This run uses the IHP SG13G2 PDK with a modified .lib file. The gates' delay, capacitance and power values were changed, so the results differ from those of the original IHP SG13G2. The other PDK files (.lef, .gds, wire RC) are unchanged.

[src/rtl/ws2801_pkg.sv]
// Shared types and constants for the WS2801 strip driver.
package ws2801_pkg;

    localparam int BITS_PER_LED    = 24;
    localparam int WS2801_LATCH_NS = 500000;

    typedef struct packed {
        logic [7:0] red;
        logic [7:0] green;
        logic [7:0] blue;
    } rgb_t;

    typedef enum logic [2:0] {
        ST_IDLE,
        ST_FETCH,
        ST_BIT_LO,
        ST_BIT_HI,
        ST_LATCH
    } drv_state_e;

    // Bits needed for a counter that spans 0..max_count-1, never less than one.
    function automatic int cnt_width(input int max_count);
        return (max_count > 1) ? $clog2(max_count) : 1;
    endfunction

endpackage

[src/rtl/ws2801_bit_timer.sv]
// Load-and-count-down timer; done_o pulses for one cycle when a loaded count expires.
module ws2801_bit_timer #(
    parameter int WIDTH = 16
) (
    input  logic             clk,
    input  logic             rst_n,
    input  logic             load_i,
    input  logic [WIDTH-1:0] load_val_i,
    output logic             done_o
);

    logic [WIDTH-1:0] count_q;
    logic             running_q;

    // A load value of N yields done_o in the (N+1)-th cycle after the load edge.
    always_ff @(posedge clk) begin
        if (!rst_n) begin
            count_q   <= '0;
            running_q <= 1'b0;
        end else if (load_i) begin
            count_q   <= load_val_i;
            running_q <= 1'b1;
        end else if (running_q) begin
            if (count_q == '0) begin
                running_q <= 1'b0;
            end else begin
                count_q <= count_q - WIDTH'(1);
            end
        end
    end

    assign done_o = running_q && (count_q == '0);

endmodule

[src/rtl/ws2801_strip_driver.sv]
// Streams NUM_LEDS RGB pixels MSB-first onto a WS2801 chain, then holds CKI low to latch.
module ws2801_strip_driver
    import ws2801_pkg::*;
#(
    parameter int NUM_LEDS     = 5,
    parameter int CLK_DIV      = 4,
    parameter int LATCH_CYCLES = 51000,
    parameter int STALL_MAX    = 20000
) (
    input  logic        clk,
    input  logic        rst_n,
    input  logic        start,
    input  logic [23:0] pix_data,
    input  logic        pix_valid,
    output logic        pix_ready,
    output logic        led_sdo,
    output logic        led_cko,
    output logic        busy,
    output logic        frame_done,
    output logic        underrun
);

    localparam int TMR_MAX = (LATCH_CYCLES > CLK_DIV) ? LATCH_CYCLES : CLK_DIV;
    localparam int TMR_W   = cnt_width(TMR_MAX);
    localparam int PIX_W   = cnt_width(NUM_LEDS);
    localparam int STALL_W = cnt_width(STALL_MAX);
    localparam int BIT_W   = cnt_width(BITS_PER_LED);

    localparam logic [TMR_W-1:0]   DIV_LOAD   = TMR_W'(CLK_DIV - 1);
    localparam logic [TMR_W-1:0]   LATCH_LOAD = TMR_W'(LATCH_CYCLES - 1);
    localparam logic [PIX_W-1:0]   LAST_PIX   = PIX_W'(NUM_LEDS - 1);
    localparam logic [STALL_W-1:0] STALL_LAST = STALL_W'(STALL_MAX - 1);
    localparam logic [BIT_W-1:0]   MSB_IDX    = BIT_W'(BITS_PER_LED - 1);

    drv_state_e         state_q;
    logic [23:0]        shift_q;
    logic [BIT_W-1:0]   bit_q;
    logic [PIX_W-1:0]   pix_q;
    logic [STALL_W-1:0] stall_q;
    logic               pix_ready_q;
    logic               led_sdo_q;
    logic               led_cko_q;
    logic               busy_q;
    logic               frame_done_q;
    logic               underrun_q;

    logic               hs;
    logic               stall_hit;
    logic               last_pix;
    logic               tmr_load;
    logic [TMR_W-1:0]   tmr_val;
    logic               tmr_done;

    assign hs        = (state_q == ST_FETCH) && pix_valid && pix_ready_q;
    assign stall_hit = (state_q == ST_FETCH) && !hs && (stall_q == STALL_LAST);
    assign last_pix  = (pix_q == LAST_PIX);

    // The timer is (re)loaded on every edge that enters a timed phase.
    always_comb begin
        tmr_load = 1'b0;
        tmr_val  = DIV_LOAD;
        case (state_q)
            ST_FETCH: begin
                if (hs) begin
                    tmr_load = 1'b1;
                end else if (stall_hit) begin
                    tmr_load = 1'b1;
                    tmr_val  = LATCH_LOAD;
                end
            end
            ST_BIT_LO: tmr_load = tmr_done;
            ST_BIT_HI: begin
                if (tmr_done && (bit_q != '0)) begin
                    tmr_load = 1'b1;
                end else if (tmr_done && last_pix) begin
                    tmr_load = 1'b1;
                    tmr_val  = LATCH_LOAD;
                end
            end
            default: ;
        endcase
    end

    ws2801_bit_timer #(
        .WIDTH (TMR_W)
    ) u_timer (
        .clk        (clk),
        .rst_n      (rst_n),
        .load_i     (tmr_load),
        .load_val_i (tmr_val),
        .done_o     (tmr_done)
    );

    // Outputs are set alongside each transition so they reflect the state being entered.
    always_ff @(posedge clk) begin
        if (!rst_n) begin
            state_q      <= ST_IDLE;
            shift_q      <= '0;
            bit_q        <= '0;
            pix_q        <= '0;
            stall_q      <= '0;
            pix_ready_q  <= 1'b0;
            led_sdo_q    <= 1'b0;
            led_cko_q    <= 1'b0;
            busy_q       <= 1'b0;
            frame_done_q <= 1'b0;
            underrun_q   <= 1'b0;
        end else begin
            frame_done_q <= 1'b0;
            case (state_q)
                ST_IDLE: begin
                    if (start) begin
                        state_q     <= ST_FETCH;
                        pix_q       <= '0;
                        stall_q     <= '0;
                        underrun_q  <= 1'b0;
                        pix_ready_q <= 1'b1;
                        busy_q      <= 1'b1;
                    end
                end
                ST_FETCH: begin
                    if (hs) begin
                        state_q     <= ST_BIT_LO;
                        shift_q     <= pix_data;
                        bit_q       <= MSB_IDX;
                        stall_q     <= '0;
                        pix_ready_q <= 1'b0;
                        led_sdo_q   <= pix_data[23];
                    end else if (stall_hit) begin
                        state_q     <= ST_LATCH;
                        stall_q     <= '0;
                        underrun_q  <= 1'b1;
                        pix_ready_q <= 1'b0;
                        led_sdo_q   <= 1'b0;
                    end else begin
                        stall_q <= stall_q + STALL_W'(1);
                    end
                end
                ST_BIT_LO: begin
                    if (tmr_done) begin
                        state_q   <= ST_BIT_HI;
                        led_cko_q <= 1'b1;
                    end
                end
                ST_BIT_HI: begin
                    if (tmr_done) begin
                        led_cko_q <= 1'b0;
                        if (bit_q != '0) begin
                            state_q   <= ST_BIT_LO;
                            shift_q   <= {shift_q[22:0], 1'b0};
                            bit_q     <= bit_q - BIT_W'(1);
                            led_sdo_q <= shift_q[22];
                        end else if (!last_pix) begin
                            state_q     <= ST_FETCH;
                            pix_q       <= pix_q + PIX_W'(1);
                            stall_q     <= '0;
                            pix_ready_q <= 1'b1;
                            led_sdo_q   <= 1'b0;
                        end else begin
                            state_q   <= ST_LATCH;
                            led_sdo_q <= 1'b0;
                        end
                    end
                end
                ST_LATCH: begin
                    if (tmr_done) begin
                        state_q      <= ST_IDLE;
                        busy_q       <= 1'b0;
                        frame_done_q <= 1'b1;
                    end
                end
                default: state_q <= ST_IDLE;
            endcase
        end
    end

    assign pix_ready  = pix_ready_q;
    assign led_sdo    = led_sdo_q;
    assign led_cko    = led_cko_q;
    assign busy       = busy_q;
    assign frame_done = frame_done_q;
    assign underrun   = underrun_q;

endmodule
[config.mk]
export PLATFORM = ihp-sg13g2
export DESIGN_NAME = ws2801_strip_driver
export DESIGN_NICKNAME = d
export VERILOG_FILES = /design/src/rtl/ws2801_pkg.sv /design/src/rtl/ws2801_bit_timer.sv /design/src/rtl/ws2801_strip_driver.sv
export SDC_FILE = /design/constraint.sdc
export NUM_CORES = 1
export LEC_CHECK = 0
export BUFFER_PORTS_ARGS = -buffer_cell sg13g2_buf_4
export CAP_MARGIN = 20
export CORE_ASPECT_RATIO = 1.25
export CORE_UTILIZATION = 32
export DETAILED_ROUTE_END_ITERATION = 16
export LIB_FILES = /design/modified/sg13g2_stdcell_typ_1p20V_25C.lib
export PLACE_DENSITY_LB_ADDON = 0.1
export SYNTH_ARGS = -nofsm -noshare
export SYNTH_HDL_FRONTEND = slang
export SYNTH_SLANG_ARGS = --single-unit
[constraint.sdc]
create_clock -name clk -period 3.2 [get_ports clk]
set_input_delay 0.64 -clock clk [delete_from_list [all_inputs] [get_ports clk]]
set_output_delay 0.64 -clock clk [all_outputs]
set_load 0.05 [all_outputs]
[ihp-sg13g2_excerpts/config.mk]
# From ihp-sg13g2/config.mk (excerpt)
# The design's config.mk overrides what is set with ?=.
export DONT_USE_CELLS += \
sg13g2_lgcp_1 \
sg13g2_sighold \
sg13g2_slgcp_1 \
sg13g2_dfrbp_2
export IO_PLACER_V ?= Metal2
export IO_PLACER_H ?= Metal3
export MIN_ROUTING_LAYER    ?= Metal2
export MAX_ROUTING_LAYER    ?= Metal5
[ihp-sg13g2_excerpts/tech.lef]
# From ihp-sg13g2/lef/sg13g2_tech.lef (excerpt)
LAYER Metal2
  TYPE ROUTING ;
  DIRECTION VERTICAL ;
  PITCH 0.48 ;
  WIDTH 0.20 ;
END Metal2
LAYER Metal3
  TYPE ROUTING ;
  DIRECTION HORIZONTAL ;
  PITCH 0.42 ;
  WIDTH 0.20 ;
END Metal3
LAYER Metal4
  TYPE ROUTING ;
  DIRECTION VERTICAL ;
  PITCH 0.48 ;
  WIDTH 0.20 ;
END Metal4
LAYER Metal5
  TYPE ROUTING ;
  DIRECTION HORIZONTAL ;
  PITCH 0.42 ;
  WIDTH 0.20 ;
END Metal5
# From ihp-sg13g2/lef/sg13g2_stdcell.lef (excerpt)
SITE CoreSite
  CLASS CORE ;
  SIZE 0.48 BY 3.78 ;
END CoreSite
[ihp-sg13g2_excerpts/setRC.tcl]
# From ihp-sg13g2/setRC.tcl (excerpt)
# Resistance in kohm and capacitance in pF, per um of wire. Final timing uses extracted values instead.
set_layer_rc -layer Metal2 -resistance 2.53519E-03 -capacitance 1.69121E-04
set_layer_rc -layer Metal3 -resistance 1.54329E-03 -capacitance 1.82832E-04
set_layer_rc -layer Metal4 -resistance 6.31424E-04 -capacitance 1.66454E-04
set_layer_rc -layer Metal5 -resistance 6.84051E-04 -capacitance 8.57431E-05
set_wire_rc -signal -resistance 2.07259E-03 -capacitance 1.73072E-04
set_wire_rc -clock -resistance 2.48603E-03 -capacitance 1.44812E-04
[ihp-sg13g2_excerpts/modified/cells.lib]
/* modified .lib (not the original values) */
/* An excerpt, not the whole library; the values are the modified ones that the flow read. It holds,
   for a selection of cell families, the type with the most total area after synthesis of run 1. It
   also covers part of the worst setup path after layout of run 1. Delay tables are given for some
   arcs of that path, cut to the rows and columns near its slews and loads. The other tables are
   samples, cut to their first index points. Other cells, attributes and tables are omitted. */
/* /design/modified/sg13g2_stdcell_typ_1p20V_25C.lib (modified) */
library (sg13g2_stdcell_typ_1p20V_25C) {
  delay_model : table_lookup;
  capacitive_load_unit (1,pf);
  leakage_power_unit : "1pW";
  time_unit : "1ns";
  voltage_unit : "1V";
  nom_voltage : 1.2;
  power_lut_template (POWER_7x7ds1) {
    variable_1 : input_transition_time;
    variable_2 : total_output_net_capacitance;
  }
  lu_table_template (TIMING_DELAY_7x7ds1) {
    variable_1 : input_net_transition;
    variable_2 : total_output_net_capacitance;
  }
  power_lut_template (passive_POWER_7x1ds1) {
    variable_1 : input_transition_time;
  }
  cell (sg13g2_a21oi_1) {
    area : 9.072;
    cell_leakage_power : 117.911;
    pin (Y) {
      direction : "output";
      function : "!((A1*A2)+B1)";
      timing () {
        related_pin : "A1";
        timing_sense : negative_unate;
        timing_type : combinational;
        cell_fall (TIMING_DELAY_7x7ds1) {
          index_1 ("0.0186, 0.0966");
          index_2 ("0.001, 0.0234");
          values ( \
            "0.0311949, 0.106079", \
            "0.0542198, 0.139267" \
          );
        }
      }
      internal_power () {
        related_pin : "B1";
        rise_power (POWER_7x7ds1) {
          index_1 ("0.0186, 0.0966, 0.174");
          index_2 ("0.001, 0.0234, 0.039");
          values ( \
            "0.00180792, 0.00216864, 0.00213536", \
            "0.00176, 0.00196801, 0.00200673", \
            "0.00188415, 0.00190629, 0.00195426" \
          );
        }
      }
    }
    pin (A1) {
      direction : "input";
      capacitance : 0.00421949;
      rise_capacitance : 0.00418029;
      fall_capacitance : 0.00425869;
    }
    pin (A2) {
      direction : "input";
      capacitance : 0.00426929;
      rise_capacitance : 0.00433415;
      fall_capacitance : 0.00420442;
    }
    pin (B1) {
      direction : "input";
      capacitance : 0.00402961;
      rise_capacitance : 0.00412832;
      fall_capacitance : 0.00393091;
    }
  }
  cell (sg13g2_and2_1) {
    area : 9.072;
    cell_leakage_power : 88.0704;
    pin (X) {
      direction : "output";
      function : "(A*B)";
    }
    pin (A) {
      direction : "input";
      capacitance : 0.00266969;
      rise_capacitance : 0.00267159;
      fall_capacitance : 0.00266778;
    }
    pin (B) {
      direction : "input";
      capacitance : 0.00266293;
      rise_capacitance : 0.00271897;
      fall_capacitance : 0.00260688;
    }
  }
  cell (sg13g2_and3_1) {
    area : 12.7008;
    pin (X) {
      direction : "output";
      function : "(A*B*C)";
      timing () {
        related_pin : "B";
        timing_sense : positive_unate;
        timing_type : combinational;
        cell_rise (TIMING_DELAY_7x7ds1) {
          index_1 ("0.3294, 0.6408");
          index_2 ("0.039, 0.0648");
          values ( \
            "0.411356, 0.506535", \
            "0.484675, 0.57867" \
          );
        }
      }
    }
    pin (A) {
      direction : "input";
      capacitance : 0.00266251;
      rise_capacitance : 0.00265503;
      fall_capacitance : 0.00266997;
    }
    pin (B) {
      direction : "input";
      capacitance : 0.00264013;
      rise_capacitance : 0.00268436;
      fall_capacitance : 0.0025959;
    }
    pin (C) {
      direction : "input";
      capacitance : 0.0026486;
      rise_capacitance : 0.00270544;
      fall_capacitance : 0.00259177;
    }
  }
  cell (sg13g2_buf_1) {
    area : 7.2576;
    cell_leakage_power : 75.0156;
    pin (X) {
      direction : "output";
      function : "A";
      timing () {
        related_pin : "A";
        timing_sense : positive_unate;
        timing_type : combinational;
        cell_rise (TIMING_DELAY_7x7ds1) {
          index_1 ("0.0186, 0.0966, 0.174, 0.3294, 0.6408");
          index_2 ("0.001, 0.0234, 0.039");
          values ( \
            "0.0641142, 0.148756, 0.204969", \
            "0.107037, 0.192504, 0.248809", \
            "0.133887, 0.220305, 0.276502", \
            "0.171451, 0.261488, 0.31758", \
            "0.221952, 0.32122, 0.376831" \
          );
        }
      }
    }
    pin (A) {
      direction : "input";
      capacitance : 0.00215022;
      rise_capacitance : 0.00217809;
      fall_capacitance : 0.00212235;
    }
  }
  cell (sg13g2_dfrbpq_1) {
    area : 48.9888;
    cell_leakage_power : 551.357;
    pin (Q) {
      direction : "output";
      function : "IQ";
      timing () {
        related_pin : "CLK";
        timing_sense : non_unate;
        timing_type : rising_edge;
        cell_fall (TIMING_DELAY_7x7ds1) {
          index_1 ("0.0186, 0.0966, 0.174");
          index_2 ("0.001, 0.0234");
          values ( \
            "0.114171, 0.154747", \
            "0.142002, 0.182671", \
            "0.160711, 0.201359" \
          );
        }
      }
    }
    pin (CLK) {
      direction : "input";
      capacitance : 0.00276968;
      rise_capacitance : 0.00296935;
      fall_capacitance : 0.00253673;
      internal_power () {
        rise_power (passive_POWER_7x1ds1) {
          index_1 ("0.0186, 0.0966, 0.174");
          values ( \
            "0.00850604, 0.00820859, 0.00822891" \
          );
        }
      }
    }
    pin (D) {
      direction : "input";
      capacitance : 0.00141962;
      rise_capacitance : 0.00140953;
      fall_capacitance : 0.00142972;
    }
    pin (RESET_B) {
      direction : "input";
      capacitance : 0.00508666;
      rise_capacitance : 0.00509659;
      fall_capacitance : 0.00507838;
    }
    ff (IQ,IQN) {
      clear : "RESET_B'";
      clocked_on : "CLK";
      next_state : "D";
    }
  }
  cell (sg13g2_inv_1) {
    area : 5.4432;
    cell_leakage_power : 35.9118;
    pin (Y) {
      direction : "output";
      function : "!(A)";
      timing () {
        related_pin : "A";
        timing_sense : negative_unate;
        timing_type : combinational;
        cell_rise (TIMING_DELAY_7x7ds1) {
          index_1 ("0.0186, 0.0966");
          index_2 ("0.001, 0.0234");
          values ( \
            "0.0154235, 0.0636727", \
            "0.0298751, 0.0955342" \
          );
        }
      }
    }
    pin (A) {
      direction : "input";
      capacitance : 0.00324022;
      rise_capacitance : 0.0032987;
      fall_capacitance : 0.00318175;
    }
  }
  cell (sg13g2_mux2_1) {
    area : 18.144;
    cell_leakage_power : 187.218;
    pin (X) {
      direction : "output";
      function : "(!S*A0)+(S*A1)";
      timing () {
        related_pin : "A0";
        timing_sense : positive_unate;
        timing_type : combinational;
        cell_rise (TIMING_DELAY_7x7ds1) {
          index_1 ("0.0186, 0.0966, 0.174");
          index_2 ("0.001, 0.0234");
          values ( \
            "0.093315, 0.176728", \
            "0.135262, 0.219067", \
            "0.163806, 0.248666" \
          );
        }
      }
      internal_power () {
        related_pin : "S";
        rise_power (POWER_7x7ds1) {
          index_1 ("0.0186, 0.0966, 0.174");
          index_2 ("0.001, 0.0234, 0.039");
          values ( \
            "0.00989368, 0.0103085, 0.0103385", \
            "0.00979412, 0.0101879, 0.0102516", \
            "0.00976011, 0.0100768, 0.0101439" \
          );
        }
      }
    }
    pin (A0) {
      direction : "input";
      capacitance : 0.00367033;
      rise_capacitance : 0.00372637;
      fall_capacitance : 0.00361427;
    }
    pin (A1) {
      direction : "input";
      capacitance : 0.00380769;
      rise_capacitance : 0.00386351;
      fall_capacitance : 0.00375186;
    }
    pin (S) {
      direction : "input";
      capacitance : 0.00666641;
      rise_capacitance : 0.0067275;
      fall_capacitance : 0.00660532;
    }
  }
  cell (sg13g2_nand2_1) {
    area : 7.2576;
    cell_leakage_power : 66.6214;
    pin (Y) {
      direction : "output";
      function : "!(A*B)";
    }
    pin (A) {
      direction : "input";
      capacitance : 0.00300137;
      rise_capacitance : 0.00304475;
      fall_capacitance : 0.00295799;
    }
    pin (B) {
      direction : "input";
      capacitance : 0.00309724;
      rise_capacitance : 0.00321987;
      fall_capacitance : 0.00297461;
    }
  }
  cell (sg13g2_nand3_1) {
    area : 9.072;
    pin (Y) {
      direction : "output";
      function : "!(A*B*C)";
      timing () {
        related_pin : "B";
        timing_sense : negative_unate;
        timing_type : combinational;
        cell_fall (TIMING_DELAY_7x7ds1) {
          index_1 ("0.174, 0.3294");
          index_2 ("0.001, 0.0234");
          values ( \
            "0.0829357, 0.218965", \
            "0.102806, 0.265333" \
          );
        }
      }
    }
    pin (A) {
      direction : "input";
      capacitance : 0.00299496;
      rise_capacitance : 0.00303237;
      fall_capacitance : 0.00295755;
    }
    pin (B) {
      direction : "input";
      capacitance : 0.00312987;
      rise_capacitance : 0.00323951;
      fall_capacitance : 0.00302023;
    }
    pin (C) {
      direction : "input";
      capacitance : 0.00309834;
      rise_capacitance : 0.00322426;
      fall_capacitance : 0.00297241;
    }
  }
  cell (sg13g2_nor2_1) {
    area : 7.2576;
    cell_leakage_power : 85.4112;
    pin (Y) {
      direction : "output";
      function : "!(A+B)";
    }
    pin (A) {
      direction : "input";
      capacitance : 0.0040441;
      rise_capacitance : 0.0040062;
      fall_capacitance : 0.00408201;
    }
    pin (B) {
      direction : "input";
      capacitance : 0.00388235;
      rise_capacitance : 0.00398038;
      fall_capacitance : 0.0037843;
    }
  }
  cell (sg13g2_nor4_1) {
    area : 10.8864;
    pin (Y) {
      direction : "output";
      function : "!(A+B+C+D)";
      timing () {
        related_pin : "B";
        timing_sense : negative_unate;
        timing_type : combinational;
        cell_rise (TIMING_DELAY_7x7ds1) {
          index_1 ("0.0186, 0.0966");
          index_2 ("0.001, 0.0234, 0.039");
          values ( \
            "0.132058, 0.449601, 0.667659", \
            "0.161882, 0.480887, 0.699658" \
          );
        }
      }
    }
    pin (A) {
      direction : "input";
      capacitance : 0.00397238;
      rise_capacitance : 0.00392669;
      fall_capacitance : 0.00401805;
    }
    pin (B) {
      direction : "input";
      capacitance : 0.00399399;
      rise_capacitance : 0.00398185;
      fall_capacitance : 0.00400612;
    }
    pin (C) {
      direction : "input";
      capacitance : 0.0039532;
      rise_capacitance : 0.00397161;
      fall_capacitance : 0.00393478;
    }
    pin (D) {
      direction : "input";
      capacitance : 0.00376734;
      rise_capacitance : 0.00388953;
      fall_capacitance : 0.00364517;
    }
  }
  cell (sg13g2_o21ai_1) {
    area : 9.072;
    cell_leakage_power : 145.636;
    pin (Y) {
      direction : "output";
      function : "!((A1+A2)*B1)";
      timing () {
        related_pin : "A1";
        timing_sense : negative_unate;
        timing_type : combinational;
        cell_rise (TIMING_DELAY_7x7ds1) {
          index_1 ("0.0186, 0.0966");
          index_2 ("0.001, 0.0234, 0.039");
          values ( \
            "0.0721888, 0.241517, 0.357463", \
            "0.102976, 0.276515, 0.392766" \
          );
        }
      }
    }
    pin (A1) {
      direction : "input";
      capacitance : 0.00354013;
      rise_capacitance : 0.00363739;
      fall_capacitance : 0.00344287;
    }
    pin (A2) {
      direction : "input";
      capacitance : 0.00350763;
      rise_capacitance : 0.00370392;
      fall_capacitance : 0.00331134;
    }
    pin (B1) {
      direction : "input";
      capacitance : 0.00337011;
      rise_capacitance : 0.0034646;
      fall_capacitance : 0.00327562;
    }
  }
  cell (sg13g2_or2_1) {
    area : 9.072;
    cell_leakage_power : 79.2775;
    pin (X) {
      direction : "output";
      function : "(A+B)";
      timing () {
        related_pin : "A";
        timing_sense : positive_unate;
        timing_type : combinational;
        cell_rise (TIMING_DELAY_7x7ds1) {
          index_1 ("0.0186, 0.0966, 0.174");
          index_2 ("0.001, 0.0234, 0.039");
          values ( \
            "0.0450934, 0.0978728, 0.132619", \
            "0.0748243, 0.128022, 0.162811", \
            "0.0939976, 0.147891, 0.182647" \
          );
        }
      }
    }
    pin (A) {
      direction : "input";
      capacitance : 0.00353031;
      rise_capacitance : 0.0035168;
      fall_capacitance : 0.00354381;
    }
    pin (B) {
      direction : "input";
      capacitance : 0.00328488;
      rise_capacitance : 0.00335901;
      fall_capacitance : 0.00321074;
    }
  }
  cell (sg13g2_tiehi) {
    area : 7.2576;
    cell_leakage_power : 46.4529;
    pin (L_HI) {
      direction : "output";
      function : "1";
    }
  }
  cell (sg13g2_xnor2_1) {
    area : 14.5152;
    cell_leakage_power : 204.505;
    pin (Y) {
      direction : "output";
      function : "!(A^B)";
      timing () {
        related_pin : "A";
        timing_sense : non_unate;
        timing_type : combinational;
        cell_rise (TIMING_DELAY_7x7ds1) {
          index_1 ("0.0186, 0.0966, 0.174");
          index_2 ("0.001, 0.0234, 0.039");
          values ( \
            "0.0380773, 0.13049, 0.193443", \
            "0.0573565, 0.153008, 0.216215", \
            "0.069333, 0.172457, 0.23621" \
          );
        }
      }
    }
    pin (A) {
      direction : "input";
      capacitance : 0.00517205;
      rise_capacitance : 0.00520258;
      fall_capacitance : 0.00514151;
    }
    pin (B) {
      direction : "input";
      capacitance : 0.00468125;
      rise_capacitance : 0.00470084;
      fall_capacitance : 0.00466165;
    }
  }
}
(results with the modified .lib)
### Word level (Yosys, flattened, before mapping)

Index checks and enable logic that the tools add are counted.

| word-level totals | value |
|---|---|
| flip-flop bits (word level) | 72 |
| bits of input ports | 28 |

| operators by class | value |
|---|---|
| $add $sub $neg | 4 |
| equality and inequality tests | 18 |
| mux-type cells | 65 |
| reductions and logical operators | 29 |

Operators by type and width:

| kind | number |
|---|---|
| $mux 16 | 7 |
| $mux 15 | 6 |
| $mux 23 | 3 |
| $pmux 23 s2 | 1 |
| $pmux 15 s3 | 1 |
| $mux 3 | 12 |
| $pmux 16 s2 | 1 |
| $mux 1 | 22 |
| $ne 2x2->1 const B | 11 |
| $logic_not 16->1 | 1 |
| $sub 16x1->16 const B | 1 |
| $add 15x1->15 const B | 1 |
| $eq 15x15->1 const B | 1 |
| $mux 5 | 3 |
| $pmux 3 s5 | 1 |
| $reduce_and 5->1 | 3 |
| $reduce_bool 2->1 | 6 |
| $pmux 5 s2 | 1 |
| $reduce_and 3->1 | 3 |
| $pmux 1 s2 | 4 |
| $reduce_and 4->1 | 2 |
| $logic_and 1x1->1 | 7 |
| $eq 3x2->1 const B | 2 |
| $eq 3x3->1 const B | 2 |
| 12 further kinds | 14 |

### Logic depth before layout (Yosys ltp)

Gate-level depths: netlist of run 1.

| depth | value |
|---|---|
| depth after elaboration | 11 |
| gate-level depth with buffers | 10 |
| depth with buffers taken out | 6 |

### By module

From an unflattened synthesis of run 1, not the netlist that was laid out.

| unflattened totals | value |
|---|---|
| cells, all modules | 511 |
| area, all modules | 7,981.4 um^2 |

Modules (own cells, without submodules):

| module | times used | cells an instance | area an instance (um^2) |
|---|---|---|---|
| ws2801_strip_driver | 1 | 367 | 5,780.5 |
| ws2801_bit_timer | 1 | 144 | 2,200.8 |

### Least setup slack after synthesis of run 1

OpenSTA, ideal clock, no wires.

| timing path | value |
|---|---|
| path type | input -> register |
| start | input port pix_valid |
| end | register u_timer.count_q[4] |
| setup time | 0.099 ns |
| data arrival time | 1.727 ns |
| slack | 1.373 ns |
| stages on the path | 8 |
| path buffers | 2 |
| path through | and2_1 -> nor3_1 -> nor2_1 -> a221oi_1 -> buf_4 -> buf_4 -> nand3_1 -> a221oi_1 |

| on the way | value |
|---|---|
| word-level cells in the longest chain between the ends | 10 |
| elaborated cells on any way between the ends | 15 |
| those cells by class | eq/ne (1); mux (7); reduce/logical (7) |

RTL lines:

| what | RTL line | source |
|---|---|---|
| start, declared | ws2801_strip_driver.sv:14 | `input logic pix_valid,` |
| $logic_and 1x1->1 * (2 in series) | ws2801_strip_driver.sv:54 | `assign hs = (state_q == ST_FETCH) && pix_valid && pix_ready_q;` |
| $logic_not 1->1 | ws2801_strip_driver.sv:55 | `assign stall_hit = (state_q == ST_FETCH) && !hs && (stall_q == STALL_LAST);` |
| $logic_and 1x1->1 (2 in series) | ws2801_strip_driver.sv:55 |  |
| $mux 1 | ws2801_strip_driver.sv:66 | `end else if (stall_hit) begin` |
| $mux 1 | ws2801_strip_driver.sv:64 | `if (hs) begin` |
| $pmux 1 s3 | ws2801_strip_driver.sv:62 | `case (state_q)` |
| $ne 2x2->1 (no source line) / $reduce_bool 2->1 (equally long branches) | -- |  |
| $reduce_and 2->1 (no source line) | -- |  |
| end signal, assigned | ws2801_bit_timer.sv:21 | `count_q <= load_val_i;` |
| end signal, assigned | ws2801_bit_timer.sv:27 | `count_q <= count_q - WIDTH'(1);` |
| end, declared | ws2801_bit_timer.sv:12 | `logic [WIDTH-1:0] count_q;` |

Every way passes the cells marked *; elsewhere a longest branch is shown, timed or not.
A chain may end at the register's enable or synchronous reset.

### Worst setup path in the final report of run 1

| timing path | value |
|---|---|
| start | register u_timer.count_q[5] |
| end | register shift_q[17] |

| on the way | value |
|---|---|
| word-level cells in the longest chain between the ends | 4 |

RTL lines:

| what | RTL line | source |
|---|---|---|
| $logic_not 16->1 | ws2801_bit_timer.sv:32 | `assign done_o = running_q && (count_q == '0);` |
| $logic_and 1x1->1 | ws2801_bit_timer.sv:32 |  |
| $ne 2x2->1 (no source line) | -- |  |
| $reduce_and 4->1 (no source line) | -- |  |
| end signal, assigned | ws2801_strip_driver.sv:124 | `shift_q <= pix_data;` |
| end signal, assigned | ws2801_strip_driver.sv:150 | `shift_q <= {shift_q[22:0], 1'b0};` |
| end, declared | ws2801_strip_driver.sv:36 | `logic [23:0] shift_q;` |

Every way passes these cells.

### The excerpt's cells in the synthesized netlist of run 1

Cells by type:

| cell | number | area (um^2) |
|---|---|---|
| dfrbpq_1 | 72 | 3,527.2 |
| a21oi_1 | 60 | 544.3 |
| mux2_1 | 25 | 453.6 |
| nand2_1 | 53 | 384.7 |
| o21ai_1 | 31 | 281.2 |
| nor2_1 | 35 | 254.0 |
| buf_1 | 31 | 225.0 |
| nand3_1 | 23 | 208.7 |
| inv_1 | 24 | 130.6 |
| nor4_1 | 11 | 119.8 |
| and2_1 | 13 | 117.9 |
| and3_1 | 5 | 63.5 |
| xnor2_1 | 4 | 58.1 |
| or2_1 | 4 | 36.3 |
| tiehi | 1 | 7.3 |
| other types (17) | 134 | 1,525.8 |
| total | 526 | 7,937.8 |

### Slew, load and delay along the final worst setup path of run 1

With extracted wires. A load is pins plus wire; the timer also models wire resistance, so a delay can differ from the table's value at that load.

| launch | value |
|---|---|
| path type | register -> register |
| clock arrival at the launching flip-flop | 0.3804 ns |

Arcs:

| cell | timing arc | transitions | wire delay to the input (ns) | input slew (ns) | fanout | output load (pF) | arc delay (ns) | output arrival (ns) |
|---|---|---|---|---|---|---|---|---|
| dfrbpq_1 | CLK->Q | rise->fall | 0.0000 | 0.0368 | 5 | 0.0222 | 0.1589 | 0.5393 |
| nor4_1 | B->Y | fall->rise | 0.0001 | 0.0559 | 5 | 0.0218 | 0.4423 | 0.9818 |
| and3_1 | B->X | rise->rise | 0.0003 | 0.4855 | 8 | 0.0471 | 0.4771 | 1.4592 |
| nand3_1 | B->Y | rise->fall | 0.0013 | 0.2662 | 4 | 0.0231 | 0.2446 | 1.7050 |
| a21oi_2 | A2->Y | fall->rise | 0.0002 | 0.2434 | 8 | 0.0327 | 0.1716 | 1.8768 |
| buf_1 | A->X | rise->rise | 0.0005 | 0.1388 | 8 | 0.0359 | 0.2522 | 2.1296 |
| buf_1 | A->X | rise->rise | 0.0007 | 0.1960 | 7 | 0.0257 | 0.2344 | 2.3646 |
| nand2b_1 | A_N->Y | rise->rise | 0.0003 | 0.1443 | 1 | 0.0050 | 0.0949 | 2.4599 |
| a21oi_1 | A1->Y | rise->fall | 0.0000 | 0.0312 | 1 | 0.0030 | 0.0419 | 2.5018 |

| end of the path | value |
|---|---|
| data arrival time | 2.5019 ns |
| data required time | 3.4927 ns |
| slack | 0.9909 ns |

(results with the modified .lib)
==> impl_metrics.ini, run 1 <==
[power]
power_w = 0.00348
irDropWorstVdd_mv = 6.61
p_leak_nw = 788
power_density_nw_per_um2 = 366

[global_routing]
grt_antenna_before_repair = 0
gr-total-overflow = 0
grt_pass1_wl_um = 25100
grt_use_total = 0.0592
grt_max_degree = 17
grt_pass1_vias = 3900

[timing]
fin_tns_setup_ns = 0
final-max-slew-violation-count = 0
tightest_slew_ns = 0.756
max_freq_mhz = 453
setup_slack_ns = 0.991
fin_crit_ns = 2.21
final-setup-viol-count = 0
fin_worst_skew_ns = 0.00276
post-route-period-util = 0.690
grt_setup_unrepaired = no
drv_fanout = 1
finalHoldViolations = 0
slew_headroom = 0.698

[logic_synthesis]
yosysSeqAreaShare = 0.444
yosys.area_share.simple = 0.259
synth_comb_area_leader = simple AND/OR/NAND/NOR gates
ys_ff_latch = 72
synth_compound_area_frac = 0.154
avgSynthCellArea_sq_um = 15.1
syn_area_sq_um = 7940
synth_mux_area_frac = 0.0571
synthFlopType = dfrbpq_1
synth_xor_area_frac = 0.00731
ys_warn_count = 1
synthCells = 526
synth_cell_type_count = 32

[place]
dp_slack_ns = 0.858
dp_hpwl_um = 12100
gp_congestion = 0.484
port-buffer-count = 33

[clocking]
cts_max_path_buffers = 2
cts_made_buffers = 17
cts_sinks = 72
cts_hold_buffers = 0
path_clk_slew_ns = 0.04
cts-root-buf = buf_8
post-cts-setup-buffers = 0
insertion_delay_ns = 0.38
cts-resized-gates = 0
tritoncts = done
cts.htree.levels = 4

[routing]
vias = 3832
drtPass1Iterations = 4
post-route-drc-count = 0
drt_wl_total_um = 15600
vias_per_cell = 6.00
drt.antenna.violating_nets = 0
avgRoutedWirePerCell_um = 24.4
drt_iter0_markers = 192

[floorplanning]
core_sq_um = 24400
num_rows = 46
die_y_um = 211
taps = 0
initial_core_util = 0.326
pin_count = 34
dieWidth_um = 176
dieArea_sq_um = 37100

[setup_path]
cp_max_fo = 8
required_ns = 3.49
end_kind = flip-flop
worst-setup-path-type = reg2reg
start_kind = flip-flop
cp.arrival_ns = 2.50

[layout]
drive_above_1_share = 0.0845
syn_to_final_growth_pct = 19.6
nets = 661
diodes = 0
fillCellCount = 1557

[run]
max-cap-violations = 0

[hold_path]
hold_class = reg2reg

[outcome]
failed_checks = max-fanout violations
status = finished, violations left
==> registers in the layout, indices dropped and copies added (netlist names), 3 cells and up <==
signal	flops
u_timer.count_q	16
shift_q	23
bit_q	5
stall_q	15
state_q	3
pix_q	3
==> cell type report <==
class | count | area [sq um] | share of cell area
Tie cell | 72 | 523 | 0.0550
Clock buffer | 17 | 749 | 0.0789
Multi-Input combinational cell | 378 | 3790 | 0.399
Sequential cell | 72 | 3530 | 0.371
Clock inverter | 8 | 43.5 | 0.00459
Timing Repair Buffer | 68 | 733 | 0.0772
Inverter | 24 | 131 | 0.0138
==> cell families (layout without fill, tap and decap cells) <==
| logic type | Yosys count | in the layout |
|---|---|---|
| xor gates and xnor gates | 4 | 4 |
| buffers and inverters | 75 | 117 |
| and+or+nand+nor | 229 | 229 |
| AOI/OAI and AO/OA | 120 | 120 |
| other | 1 | 72 |
| muxes | 25 | 25 |
| DFF | 72 | 72 |
==> worst max-delay path: stages (launching register included) <==
cell and delay, ns:
dfrbpq_1 0.16, nor4_1 0.44, and3_1 0.48, nand3_1 0.24, a21oi_2 0.17, buf_1 0.25, buf_1 0.23, nand2b_1 0.09
a21oi_1 0.04
==> routing by layer <==
metal,track usage,wire length [um],vias to the layer above
Metal1,-,-,2051
Metal2,0.153,8560,1718
Metal3,0.0905,6670,63
Metal4,0,346,0
Metal5,0,0,-
==> final timing paths <==
check | endpoint | slack, ns | from | cells past startpoint
max | shift_q[17] | 0.99 | u_timer.count_q[5] | 8
max reg2reg | shift_q[17] | 0.99 | u_timer.count_q[5] | 8
min | shift_q[18] | 0.23 | shift_q[18] | 2
min reg2reg | shift_q[18] | 0.23 | shift_q[18] | 2
==> power breakdown <==
group | total (W) | internal (W) | switching [W]
clock | 0.000850 | 0.000542 | 0.000307
combinational | 0.00133 | 0.000416 | 0.000910
sequential | 0.00130 | 0.00116 | 0.000137
total | 0.00348 | 0.00212 | 0.00135
==> metrics by stage <==
stage	hold WS [ns]	utilization	std cells	cell area, sq um
6_report	0.231	0.390	639	9500
3_5_place_dp	0.226	0.357	614	8700
5_1_grt	0.243	0.390	639	9500
4_1_cts	0.235	0.390	639	9500
3_3_place_gp	0.222	0.357	614	8700
2_1_floorplan	0.212	-	597	8450
==> Yosys cell counts, types with 11 or more instances <==
master	n	area, sq um
a21oi_1	60	544
a221oi_1	18	261
and2_1	13	118
buf_1	31	225
buf_2	11	99.8
dfrbpq_1	72	3530
inv_1	24	131
mux2_1	25	454
nand2_1	53	385
nand2b_1	34	308
nand3_1	23	209
nand4_1	16	174
nor2_1	35	254
nor3_1	19	172
nor4_1	11	120
o21ai_1	31	281
==> cell usage in the layout, fill, tap and decap left out, types with 31 or more instances in the layout <==
| master | Yosys | routed |
|---|---|---|
| o21ai_1 | 31 | 31 |
| buf_4 | 6 | 33 |
| inv_1 | 24 | 32 |
| nand2_1 | 53 | 53 |
| dfrbpq_1 | 72 | 72 |
| a21oi_1 | 60 | 60 |
| tiehi | 1 | 72 |
| nand2b_1 | 34 | 34 |
| buf_1 | 31 | 35 |
| nor2_1 | 35 | 35 |
(Power assumes the default switching activity.)
==> run 2, diff against run 1 <==
==> constraint.sdc (replaced) <==
create_clock -name clk -period 2.2 [get_ports clk]
set_input_delay 0.44 -clock clk [delete_from_list [all_inputs] [get_ports clk]]
set_output_delay 0.44 -clock clk [all_outputs]
set_load 0.05 [all_outputs]
(results with the modified .lib)
==> impl_metrics.ini, run 2 (synthesized netlist as in run 1, its figures left out) <==
[setup_path]
reg2reg_depth = 9
cp.arrival_ns = 2.21
required_ns = 2.49
cp_max_fo = 8
cpPeakStageDelay_ns = 0.36
end_kind = flip-flop
r2r_end = u_timer.count_q[7]
worst-setup-path-type = reg2reg
timing.rr.start = u_timer.count_q[5]
crit_top_cell = buf_1
start_kind = flip-flop
worst-r2r-setup-slack_ns = 0.28
cp_num_buf_inv = 3
crit_family = simple AND/OR/NAND/NOR gates
cpMaxStageDelayCell = nor4_1
crit_chain = nor4_1 -> buf_1 -> nand4_1 -> buf_1 -> nor2_1 -> a221oi_1 -> buf_1 -> nand2_1 -> nor2_1

[layout]
final_cell_mix = 72 x dfrbpq_1, 72 x tiehi, 60 x a21oi_1
reg_top3 = shift_q: 23 flops, u_timer.count_q: 16 flops, stall_q: 15 flops
regMostFlops = shift_q
fin_area_sq_um = 9570
diodes = 0
drive_above_1_share = 0.0878
syn_to_final_growth_pct = 20.6
fin_util = 0.393
nets = 671
largest_reg_flops = 23

[routing]
drtPass1Iterations = 4
drt_iter0_markers = 253
metal3_wirelength_um = 6820
wl_metal2_um = 8820
post-route-drc-count = 0
vias = 3912
drt.antenna.violating_nets = 0
drt_wl_total_um = 15900
wl_metal4_um = 279
avgRoutedWirePerCell_um = 24.5
vias_per_cell = 6.03

[timing]
grt_setup_unrepaired = no
final-setup-viol-count = 0
fin_worst_skew_ns = 0.0153
finalHoldViolations = 0
fin_tns_setup_ns = 0
slew_headroom = 0.815
hold_slack_ns = 0.229
post-route-period-util = 0.871
max_freq_mhz = 522
drv_fanout = 1
fin_crit_ns = 1.92
final-max-slew-violation-count = 0
tightest_slew_ns = 0.465

[global_routing]
grt_use_total = 0.0604
grt_antenna_before_repair = 0
grt_pass1_wl_um = 25600
gr-total-overflow = 0
grt_pass1_vias = 4019
grt_max_degree = 17

[hold_path]
min_path_cells = 3
holdPathEnd = shift_q[0]
min-delay-start = pix_data[0]
hold_class = in2reg

[clocking]
path_clk_slew_ns = 0.04
cts_hold_buffers = 0
cts_max_path_buffers = 2
cts_made_buffers = 17
cts-root-buf = buf_8
insertion_delay_ns = 0.39
tritoncts = done
cts_sinks = 72
cts-resized-gates = 0
cts.htree.levels = 4
post-cts-setup-buffers = 0

[floorplanning]
taps = 0
die_y_um = 211
num_rows = 46
dieWidth_um = 176
initial_core_util = 0.326
core_sq_um = 24400
pin_count = 34
dieArea_sq_um = 37100

[power]
p_leak_nw = 784
power_w = 0.00513
power_density_nw_per_um2 = 535
irDropWorstVdd_mv = 7.09

[run]
max-cap-violations = 0

[outcome]
status = finished, violations left
failed_checks = max-fanout violations

[place]
gp_congestion = 0.492
port-buffer-count = 33
dp_hpwl_um = 12400
post_dp_cell_area_sq_um = 8780
[run 2: area by class of cell]
cell class / count / area (sq um)
Tie cell: 72 / 523
Clock buffer: 17 / 749
Multi-Input combinational cell: 378 / 3790
Fill cell: 1560 / 14800
Inverter: 24 / 131
Timing Repair Buffer: 78 / 811
Clock inverter: 8 / 43.5
Sequential cell: 72 / 3530
[run 2: routing by layer]
| layer | vias to the layer above | track usage | part of all wire |
|---|---|---|---|
| Metal5 | - | 0 | 0 |
| Metal4 | 0 | 0 | 0.018 |
| Metal3 | 54 | 0.0922 | 0.43 |
| Metal2 | 1790 | 0.156 | 0.55 |
| Metal1 | 2068 | - | - |
[run 2: how the worst max path moves through the flow]
stage / start / endpoint / depth (start not counted)
floorplan: u_timer.count_q[0] / bit_q[2] / 10
global placement: pix_valid / u_timer.count_q[7] / 8
detailed placement: pix_valid / u_timer.count_q[7] / 8
CTS: u_timer.count_q[5] / u_timer.count_q[7] / 9
global route: u_timer.count_q[5] / u_timer.count_q[8] / 8
finish: u_timer.count_q[5] / u_timer.count_q[7] / 9
[run 2: power breakdown]
group | internal [W] | switching (W)
Sequential | 0.00169 | 0.000204
Combinational | 0.000634 | 0.00134
Clock | 0.000789 | 0.000461
Total | 0.00312 | 0.00201
[run 2: metrics by stage]
step	instances	setup WS, ns
after CTS	649	0.299
after detailed placement	624	0.204
after floorplan	597	0.554
after global routing	649	0.140
final	649	0.283
after global placement	624	0.227
[run 2: tightest hold or removal path: stages]
cell and delay [ns]:
buf_4 0.07, nand3_1 0.03, a21oi_1 0.04
==> run 3, diff against run 2 <==
--- a/config.mk
+++ b/config.mk
@@ -14,4 +14,5 @@
 export PLACE_DENSITY_LB_ADDON = 0.1
 export SYNTH_ARGS = -nofsm -noshare
 export SYNTH_HDL_FRONTEND = slang
+export SYNTH_HIERARCHICAL = 1
 export SYNTH_SLANG_ARGS = --single-unit
(results with the modified .lib)
==> impl_metrics.ini, run 3 <==
[setup_path]
cpMaxStageDelayCell = buf_1
cp_num_buf_inv = 1
crit_chain = nor3_1 -> and2_1 -> nand3_1 -> nor2b_2 -> nand2_1 -> a21o_1 -> a21oi_1 -> buf_1 -> nand2_1 -> a21oi_1
cp_max_fo = 8
end_kind = flip-flop
start_kind = flip-flop
cpPeakStageDelay_ns = 0.29
worst-setup-path-type = reg2reg
crit_family = simple AND/OR/NAND/NOR gates
required_ns = 2.49
cp.arrival_ns = 2.21

[layout]
regMostFlops = shift_q
reg_top3 = shift_q: 23 flops, u_timer/count_q: 16 flops, stall_q: 15 flops
fin_cells = 657
drive_above_1_share = 0.104
largest_reg_flops = 23
final_common_cell = tiehi
final_cell_mix = 74 x tiehi, 72 x dfrbpq_1, 69 x nand2_1
nets = 679
diodes = 0
syn_to_final_growth_pct = 21.5

[timing]
final-setup-viol-count = 0
setup_slack_ns = 0.275
tightest_slew_ns = 0.491
grt_setup_unrepaired = no
fin_tns_setup_ns = 0
drv_fanout = 1
final-max-slew-violation-count = 0
fin_worst_skew_ns = 0.00712
fin_crit_ns = 1.92
slew_headroom = 0.804
max_freq_mhz = 520
finalHoldViolations = 0
post-route-period-util = 0.875

[clocking]
cts_sinks = 72
cts-root-buf = buf_8
path_clk_slew_ns = 0.04
cts_made_buffers = 17
cts.htree.levels = 4
insertion_delay_ns = 0.39
cts_max_path_buffers = 2
tritoncts = done

[place]
dp_slack_ns = 0.161
place_inst = 628
dp_hpwl_um = 11500
port-buffer-count = 33
gp_congestion = 0.474

[routing]
wl_metal4_um = 320
post-route-drc-count = 0
vias_per_cell = 5.77
drtPass1Iterations = 4
drt.antenna.violating_nets = 0
drt_wl_total_um = 14900
wl_metal2_um = 8630
metal3_wirelength_um = 5970
vias = 3788
drt_iter0_markers = 246
avgRoutedWirePerCell_um = 22.7

[global_routing]
grt_pass1_vias = 3766
grt_antenna_before_repair = 0
grt_pass1_wl_um = 23900
grt_max_degree = 17
gr-total-overflow = 0
grt_use_total = 0.0560

[logic_synthesis]
ys_warn_count = 4
synthCells = 511
synth_top_area_cell = dfrbpq_1
yosysSeqAreaShare = 0.442
avgSynthCellArea_sq_um = 15.6
synth_area_leaders = dfrbpq_1 44%, a21oi_1 7.0%, mux2_1 6.6%, nand2_1 6.3%, o21ai_1 3.8%
ys_ff_latch = 72
yosysTopAreaCellShare = 0.442
synth_most_common_cell = dfrbpq_1
ys_top_cells_by_count = 72 x dfrbpq_1, 69 x nand2_1, 62 x a21oi_1, 37 x nor2_1, 33 x o21ai_1
synth_cell_type_count = 40
synthFlopType = dfrbpq_1
syn_area_sq_um = 7980

[power]
switching_share = 0.297
combinationalPowerShare = 0.218
power_density_nw_per_um2 = 371
netSwitchingPower_w = 0.00107
irDropWorstVdd_mv = 7.62
p_int_w = 0.00253
p_leak_nw = 783
clkPwrFrac = 0.345
p_seq_frac = 0.437

[outcome]
failed_checks = max-fanout violations
status = finished, violations left

[floorplanning]
dieWidth_um = 176
initial_core_util = 0.326
num_rows = 46
pin_count = 34
core_sq_um = 24500
taps = 0
dieArea_sq_um = 37300
die_y_um = 212

[run]
max-cap-violations = 0

[hold_path]
hold_class = reg2reg
## run 3: worst min-delay path, delay by kind of cell (launching register included)
kind / cells / cell delay (ns)
AOI/OAI and AO/OA: 1 / 0.04
DFF: 1 / 0.13
and+or+nand+nor: 1 / 0.03
## run 3: worst paths after layout
kind / slack, ns / to / start / cells after the start
setup reg to reg: 0.28 / shift_q[4] / u_timer/count_q[7] / 10
hold / removal: 0.23 / shift_q[7] / shift_q[7] / 2
setup / recovery: 0.28 / shift_q[4] / u_timer/count_q[7] / 10
hold reg to reg: 0.23 / shift_q[7] / shift_q[7] / 2
## run 3: kinds of logic after synthesis
kind of cell           Yosys count  share of synthesized area
AO/OA/AOI/OAI                  116                      0.141
multiplexers                    30                     0.0684
other                            3                    0.00273
XOR/XNOR                         5                    0.00909
flip-flops                      72                      0.442
AND/OR/NAND/NOR                231                      0.266
buffers and inverters           54                     0.0705
## run 3: layer usage
layer,share of wire,track usage
Metal5,0.00054,0
Metal4,0.021,0.000960
Metal2,0.58,0.150
Metal3,0.40,0.0801
## run 3: power by group through the flow
stage / registers (W) / clock network, W / logic, W
3_5_place_dp: 0.00159 / 0 / 0.000776
6_report: 0.00157 / 0.00124 / 0.000784
4_1_cts: 0.00157 / 0.00128 / 0.000782
3_3_place_gp: 0.00159 / 0 / 0.000778
5_1_grt: 0.00159 / 0.00134 / 0.000871
2_1_floorplan: 0.00159 / 0 / 0.000636
## run 3: what timing repair did
item	CTS	global route
hold buffers	0	0
setup endpoints to repair	0	22
gates resized for setup	0	1
setup buffers	0	4
## run 3: final cells by class
type / instances / area (sq um)
Clock inverter: 8 / 43.5
Multi-Input combinational cell: 382 / 3870
Tie cell: 80 / 581
Timing Repair Buffer: 76 / 806
Inverter: 22 / 120
Fill cell: 1557 / 14800
Clock buffer: 17 / 749
Sequential cell: 72 / 3530
## run 3: per-stage QoR
step / total power, W / hold slack, ns / utilization / cell area, sq um
floorplan: 0.00222 / 0.208 / - / 8540
global placement: 0.00237 / 0.217 / 0.363 / 8870
detailed placement: 0.00237 / 0.220 / 0.363 / 8870
CTS: 0.00364 / 0.228 / 0.395 / 9660
global route: 0.00380 / 0.236 / 0.397 / 9700
finish: 0.00360 / 0.226 / 0.397 / 9700
